### src/rtl/instr_dcd_pkg.sv
// Shared definitions for the SPI command/data instruction decoder.
// State encodings, command byte bit positions and the address field width.
package instr_dcd_pkg;

    typedef enum logic [1:0] {
        ST_CMD      = 2'd0,
        ST_DATA     = 2'd1,
        ST_RD_ISSUE = 2'd2,
        ST_RD_CAPT  = 2'd3
    } state_t;

    localparam int CMD_RW_BIT   = 7;
    localparam int CMD_RSVD_BIT = 6;
    localparam int ADDR_FIELD_W = 6;

endpackage

### src/rtl/instr_dcd.sv
// Decodes two-byte SPI frames (command, data) into register read/write strobes.
// Optional INSTR_DCD_BURST_EN: stay in the data phase and auto-increment addr until cs_n rises.
module instr_dcd
    import instr_dcd_pkg::*;
#(
    parameter int ADDR_W = ADDR_FIELD_W,
    parameter int DATA_W = 8
) (
    input  logic              clk,
    input  logic              rst_n,
    input  logic              cs_n,
    input  logic              byte_sync,
    input  logic [DATA_W-1:0] data_in,
    output logic [DATA_W-1:0] data_out,
    output logic              read,
    output logic              write,
    output logic [ADDR_W-1:0] addr,
    input  logic [DATA_W-1:0] data_read,
    output logic [DATA_W-1:0] data_write
);

    state_t state;
    logic   rw;
    logic   read_q;
    logic   write_q;

    // Strobes are registered, but a chip-select abort in the strobe cycle itself must still kill them.
    assign read  = read_q  & ~cs_n;
    assign write = write_q & ~cs_n;

    always_ff @(posedge clk or negedge rst_n) begin
        if (!rst_n) begin
            state      <= ST_CMD;
            rw         <= 1'b0;
            read_q     <= 1'b0;
            write_q    <= 1'b0;
            addr       <= '0;
            data_write <= '0;
            data_out   <= '0;
        end else begin
            read_q  <= 1'b0;
            write_q <= 1'b0;
            if (cs_n) begin
                state <= ST_CMD;
            end else begin
                case (state)
                    ST_CMD: begin
                        if (byte_sync) begin
                            rw   <= data_in[CMD_RW_BIT];
                            addr <= data_in[ADDR_W-1:0];
                            if (data_in[CMD_RW_BIT]) begin
                                state <= ST_DATA;
                            end else begin
                                state  <= ST_RD_ISSUE;
                                read_q <= 1'b1;
                            end
                        end
                    end
                    // The read strobe is high during this cycle, so data_read is valid at its closing edge.
                    ST_RD_ISSUE: begin
                        data_out <= data_read;
                        state    <= ST_RD_CAPT;
                    end
                    ST_RD_CAPT: begin
                        state <= ST_DATA;
                    end
                    ST_DATA: begin
`ifdef INSTR_DCD_BURST_EN
                        // Advance only once the write has gone out, so it lands on the current address.
                        if (write_q) begin
                            addr <= addr + ADDR_W'(1);
                        end
                        if (byte_sync) begin
                            if (rw) begin
                                data_write <= data_in;
                                write_q    <= 1'b1;
                            end else begin
                                addr   <= addr + ADDR_W'(1);
                                read_q <= 1'b1;
                                state  <= ST_RD_ISSUE;
                            end
                        end
`else
                        if (byte_sync) begin
                            if (rw) begin
                                data_write <= data_in;
                                write_q    <= 1'b1;
                            end
                            state <= ST_CMD;
                        end
`endif
                    end
                    default: begin
                        state <= ST_CMD;
                    end
                endcase
            end
        end
    end

endmodule

### config.mk
export PLATFORM = ihp-sg13g2
export DESIGN_NAME = instr_dcd
export DESIGN_NICKNAME = d
export VERILOG_FILES = /design/src/rtl/instr_dcd_pkg.sv /design/src/rtl/instr_dcd.sv
export SDC_FILE = /design/constraint.sdc
export NUM_CORES = 1
export LEC_CHECK = 0
export BUFFER_PORTS_ARGS = -buffer_cell sg13g2_buf_2
export CORE_AREA = 18 18 81 84
export DETAILED_ROUTE_END_ITERATION = 7
export DIE_AREA = 0 0 99 102
export GPL_TIMING_DRIVEN = 0
export PLACE_DENSITY = 0.81
export SLEW_MARGIN = 20
export SYNTH_ARGS = -nofsm -noshare
export SYNTH_HDL_FRONTEND = slang
export SYNTH_SLANG_ARGS = --single-unit
### constraint.sdc
create_clock -name clk -period 2.4 [get_ports clk]
set_input_delay 0.48 -clock clk [delete_from_list [all_inputs] [get_ports clk]]
set_output_delay 0.48 -clock clk [all_outputs]
set_load 0.005 [all_outputs]
==> impl_metrics.toml, run 1 <==
[run_status]
status = "complete, no violations"

[floorplan]
n_tap_cell = 0
die_area_um2 = 10100
rows = 17
initial_core_util = 0.480
fp.dieH_um = 102
coreArea_um2 = 4010
die_w_um = 99
io-pin-count = 44

[sta]
worst_slew_pin_slew_ns = 0.239
setup-violations-final = 0
finalCriticalPeriod_ns = 1.20
max_freq_ghz = 0.831
period_share = 0.501
finalSetupTns_ns = 0
drv_fanout = 0
final_max_slew_viol_count = 0
relSlewSlack = 0.904
rsz0062_at_grt = "false"
hold_viol_final = 0
clock_skew_ns = 0.00869

[synth]
synth_compound_area_frac = 0.0141
syn_area_per_cell_um2 = 28.7
synth-seq-area-share = 0.687
synth.area.mux_share = 0.217
syn_nets = 87
yosys.area_share.simple = 0.0556
netlist_area_um2 = 1930
synth_xor_area_frac = 0
yosysWarnings = 1
ys_ff_latch = 27
synth_comb_area_leader = "multiplexers"
synth.distinct_cells = 17
synth_cells = 67

[drt]
firstDrtPassIters = 4
wl_metal3_um = 1710
wl_per_cell_um = 27.8
vias = 665
drt-total-wl_um = 3390
drtIter0Drc = 22
drc = 0
routed_via_density = 5.45
dr_wl_metal4_um = 5
drt-metal2-wl_um = 1670
postRouteAntennaNets = 0

[worst_setup_path]
critPathMaxFanout = 5
cp.arrival_ns = 0.72
critPathMaxStageDelay_ns = 0.09
required_ns = 1.92
path_class = "in2out"
cp_slowest_cell = "buf_2"
crit_chain = "buf_2, nor2b_1, buf_2"
path_buf_inv = 2
start_kind = "primary input"
cp-end-kind = "primary output"
worst_path_most_repeated_cell = "buf_2"
cpLargestDelayFamily = "buffers and inverters"

[finish]
nNetsFinal = 143
diodes = 0
area_delta_synth_final_pct = 25.2
final_area_um2 = 2410
drive_gt1_frac = 0.443
n_fill_cell = 214
multi_input_area_um2 = 552
finish.utilization = 0.601
regArea_um2 = 1320

[clocking]
cts.sinks = 27
cts.clk_slew.worst_paths_ns = 0.07
cts_buffers = 5
clockBufferDepth = 2
htreeDepth = 2
cts-resized-gates = 0
cts_tree = "built"
ctsHoldBuffers = 0
clk_latency_ns = 0.21
postCtsSetupRepairBufs = 0
root_buffer = "buf_2"

[power]
power_leakage_nw = 114
pwr_density_cell_nw_per_um2 = 469
finalPower_w = 0.00113
vdd_ir_drop_max_v = 0.00295

[placement]
hpwl_um = 2790
gp_congestion = 0.509
postPlaceCellArea_um2 = 2360
placement.io_buffers = 43

[global_routing]
track_usage = 0.0486
grt_start_max_net_pins = 9
grt_overflow = 0
grt_antenna_before_repair = 0
grt_pass1_vias = 760
grt_pass1_wl_um = 5080

[hold_path]
min_path_type = "reg2reg"

[run]
drv_cap = 0
## report_power, final
part / internal (W) / switching [W]
Sequential: 0.000767 / 0.0000393
Combinational: 0.000130 / 0.0000660
Clock: 0.0000431 / 0.0000846
## path summary, 6_finish.rpt
path,from,depth (start not counted),endpoint,slack (ns)
worst max-delay path,cs_n,3,write,1.20
worst min-delay path,addr[3],1,addr[3],0.33
worst max register to register,state[0],5,data_write[3],1.30
worst min register to register,addr[3],1,addr[3],0.33
max in group asynchronous,rst_n,3,data_write[1],1.57
min in group asynchronous,rst_n,3,read_q,0.73
## synth_stat cells
cell type,count,share of area
mux2_1,23,0.22
dfrbpq_1,27,0.69
inv_1,1,0.0028
a21oi_1,2,0.0094
o21ai_1,1,0.0047
nand2_2,1,0.0057
buf_4,1,0.0075
inv_2,1,0.0038
nor4_2,1,0.011
nor2b_1,2,0.0094
and2_1,1,0.0047
nand3_1,1,0.0047
nand3b_1,1,0.0066
buf_8,1,0.012
nand2_1,1,0.0038
nor2_2,1,0.0057
nor2_1,1,0.0038
## stage by stage
| stage | std cells | worst slack (ns) | hold slack [ns] |
|---|---|---|---|
| 5_1_grt | 122 | 1.17 | 0.341 |
| 3_3_place_gp | 110 | 1.20 | 0.308 |
| 3_5_place_dp | 116 | 0.958 | 0.311 |
| 2_1_floorplan | 67 | 1.36 | 0.299 |
| 6_report | 122 | 1.20 | 0.328 |
| 4_1_cts | 122 | 1.18 | 0.330 |
## worst reg2reg max path, stage by stage (launching register included)
cell and delay (ns):
dfrbpq_1 0.24, nand2_1 0.08, nor4_2 0.13, buf_8 0.11, buf_1 0.21, mux2_1 0.22
## cells by family after synthesis
| kind of cell | after synthesis |
|---|---|
| simple gates | 10 |
| compound gates | 3 |
| flops | 27 |
| buf+inv | 4 |
| mux | 23 |
## state kept, by name, indices dropped and copies added (netlist names)
signal,cells
read_q,1
data_out,8
rw,1
data_write,8
addr,6
write_q,1
state,2
## metal layers
metal	share of wire	global-route usage	up-vias
Metal5	0	0	-
Metal3	0.51	0.0847	4
Metal1	-	-	367
Metal2	0.49	0.112	294
Metal4	0.0015	0	0
## cell usage in the layout (no fill, tap or decap), drive strengths merged
master	n
buf	56
dfrbpq	27
mux2	23
inv	3
nor2b	2
a21oi	2
nand2	2
nor2	2
nor4	1
nand3	1
nand3b	1
o21ai	1
and2	1
## area by class of cell
| class | instances | share of cell area |
|---|---|---|
| Buffer | 2 | 0.0158 |
| Clock buffer | 5 | 0.0188 |
| Clock inverter | 1 | 0.00226 |
| Inverter | 2 | 0.00527 |
| Multi-Input combinational cell | 36 | 0.229 |
| Sequential cell | 27 | 0.549 |
| Timing Repair Buffer | 49 | 0.180 |
Note: power is estimated with default switching activity, not from simulation.
==> run 2, diff against run 1 <==
ABC_AREA = 1   (was not set)
CORE_AREA = not set   (was 18 18 81 84)
CORE_UTILIZATION = 44   (was not set)
DIE_AREA = not set   (was 0 0 99 102)
PLACE_DENSITY = 0.76   (was 0.81)
clock period = 1 ns   (was 2.4 ns; I/O delays follow)
==> run 2 against run 1 <==
Compared with the run above: synthesized cell count is 78% higher; sequential power is 140% higher; area after synthesis is 6.5% higher; sequential cell count stayed put; routed wire length is 20% higher; die area is 5.6% higher; critical path type is now reg2reg; critical endpoint is now data_out[4]; largest cell class unchanged; highest routed layer unchanged.
==> impl_metrics.toml, run 2 <==
[finish]
area_delta_synth_final_pct = 27.6
drive_gt1_frac = 0.352
layout_commonest_cell = "buf_2"
top_regs = "data_out x8, data_write x8, addr x6"
diodes = 0
layout_common_cells = "buf_2 (52), nand2_1 (30), dfrbpq_1 (25)"
nNetsFinal = 203
n_fill_cell = 249
final_cells = 182
finish.utilization = 0.602

[sta]
relSlewSlack = 0.906
clock_skew_ns = 0.00476
finalSetupTns_ns = 0
finalCriticalPeriod_ns = 0.914
rsz0062_at_grt = "false"
max_freq_ghz = 1.09
worst_hold_slack_ns = 0.149
drv_fanout = 0
hold_viol_final = 0
setup-violations-final = 0
worst_slew_pin_slew_ns = 0.235
final_max_slew_viol_count = 0
period_share = 0.914

[worst_setup_path]
required_ns = 1.07
cpLargestDelayFamily = "buffers and inverters"
path_buf_inv = 2
cp.arrival_ns = 0.98
cp_num_cells = 5
critPathMaxFanout = 8
r2r_start = "state[0]"
critPathMaxStageDelay_ns = 0.23
cp_slowest_cell = "dfrbpq_2"
cp-end-kind = "register"
rr_worst_depth = 5
cp-startpoint = "state[0]"
regToRegSetupSlack_ns = 0.09
crit_chain = "nor2_2, nand2_2, buf_2, buf_1, o21ai_1"
path_class = "reg2reg"
start_kind = "register"
crit_end = "data_out[4]"
r2r-end = "data_out[4]"

[synth]
syn_area_per_cell_um2 = 17.2
synth_flop_cell = "dfrbpq_1"
synth-seq-area-share = 0.645
yosys.area.top_type = "dfrbpq_1"
synth_commonest_cells = "nand2_1 (31), dfrbpq_1 (27), inv_1 (17), o21ai_1 (16), nand3_1 (9)"
synth.most_common_cell = "nand2_1"
ys_ff_latch = 27
synth_top_area_share = 0.645
yosysWarnings = 1
netlist_area_um2 = 2050
yosys-top-cells-area = "dfrbpq_1 (65%), nand2_1 (11%), o21ai_1 (7.1%)"
syn_nets = 139
synth.distinct_cells = 14
synth_cells = 119

[clocking]
clk_latency_ns = 0.20
clockBufferDepth = 2
ctsHoldBuffers = 0
cts_buffers = 5
cts.clk_slew.worst_paths_ns = 0.08
root_buffer = "buf_2"
htreeDepth = 2
cts_tree = "built"
cts.sinks = 27

[drt]
drc = 0
wl_per_cell_um = 22.4
vias = 915
postRouteAntennaNets = 0
drtIter0Drc = 60
drt-total-wl_um = 4080
firstDrtPassIters = 4
routed_via_density = 5.03

[global_routing]
track_usage = 0.0561
grt_overflow = 0
grt_antenna_before_repair = 0
grt_pass1_vias = 991
grt_pass1_wl_um = 6320
grt_start_max_net_pins = 9

[power]
clkPwrFrac = 0.118
power_leakage_nw = 120
comb_power_share = 0.169
switchingPower_w = 0.000517
swShare = 0.193
finalPower_w = 0.00268
vdd_ir_drop_max_v = 0.0217
p_seq_frac = 0.713
p_int_w = 0.00216
pwr_density_cell_nw_per_um2 = 1020

[placement]
gp_congestion = 0.474
place_inst = 172
hpwl_um = 3290
placement.io_buffers = 43

[floorplan]
coreArea_um2 = 4350
fp.dieH_um = 103
rows = 17
die_w_um = 103
initial_core_util = 0.471
die_area_um2 = 10700
io-pin-count = 44
n_tap_cell = 0

[hold_path]
min_path_type = "in2reg"

[run]
drv_cap = 0

[run_status]
status = "complete, no violations"
[run 2: cell count changes in the layout (fill, tap and decap cells not counted), sizes merged, moves of 3 or more]
cell   delta
nand2    +32
mux2     -23
inv      +16
o21ai    +15
buf       +9
nand3     +8
nor2      +3
[run 2: metrics by stage]
stage / instance area (µm²) / setup WS, ns
after floorplan: 2050 / 0.271
after global placement: 2440 / 0.0411
after detailed placement: 2510 / -0.134
after CTS: 2570 / 0.0163
after global routing: 2620 / 0.00329
final: 2620 / 0.0855
[run 2: area by class of cell]
type	instances	area (µm²)	share of cell area
Buffer	3	27.2	0.0104
Inverter	18	103	0.0395
Timing Repair Buffer	57	508	0.194
Sequential cell	27	1330	0.507
Multi-Input combinational cell	71	601	0.230
Clock inverter	1	5.44	0.00208
Clock buffer	5	45.4	0.0173
[run 2: worst min path at each step]
stage | start | to | slack (ns) | cells past startpoint
floorplan | cs_n | state[1] | 0.26 | 1
global placement | addr[1] | addr[1] | 0.28 | 2
detailed placement | addr[0] | addr[0] | 0.28 | 2
CTS | data_in[7] | read_q | 0.14 | 2
global route | data_in[7] | read_q | 0.13 | 2
finish | data_in[7] | read_q | 0.15 | 2
[run 2: per-layer routing]
layer,routed length [µm],vias up,GRT usage
Metal4,5,0,0
Metal3,1470,2,0.0750
Metal2,2600,393,0.161
Metal1,-,520,-
Metal5,0,-,0
[run 2: power groups by stage]
stage          Combinational, W  Sequential (W)  Clock, W
6_report               0.000452         0.00191  0.000317
5_1_grt                0.000514         0.00193  0.000368
4_1_cts                0.000459         0.00191  0.000328
3_5_place_dp           0.000459         0.00194         0
3_3_place_gp           0.000432         0.00193         0
2_1_floorplan          0.000151         0.00193         0
[run 2: what timing repair did]
item / CTS / global route
setup buffers: 0 / 4
setup endpoints to repair: 8 / 18
gates resized for setup: 3 / 5
pin swaps: 0 / 1
[run 2: worst reg2reg max path, stage by stage, from the launching register on]
cell and delay, ns:
dfrbpq_2 0.23, nor2_2 0.10, nand2_2 0.10, buf_2 0.10, buf_1 0.14, o21ai_1 0.12
[run 2: cells by family after synthesis]
family,share of synthesized area
compound gates,0.0796
simple gates,0.212
buf+inv,0.0637
flops,0.645
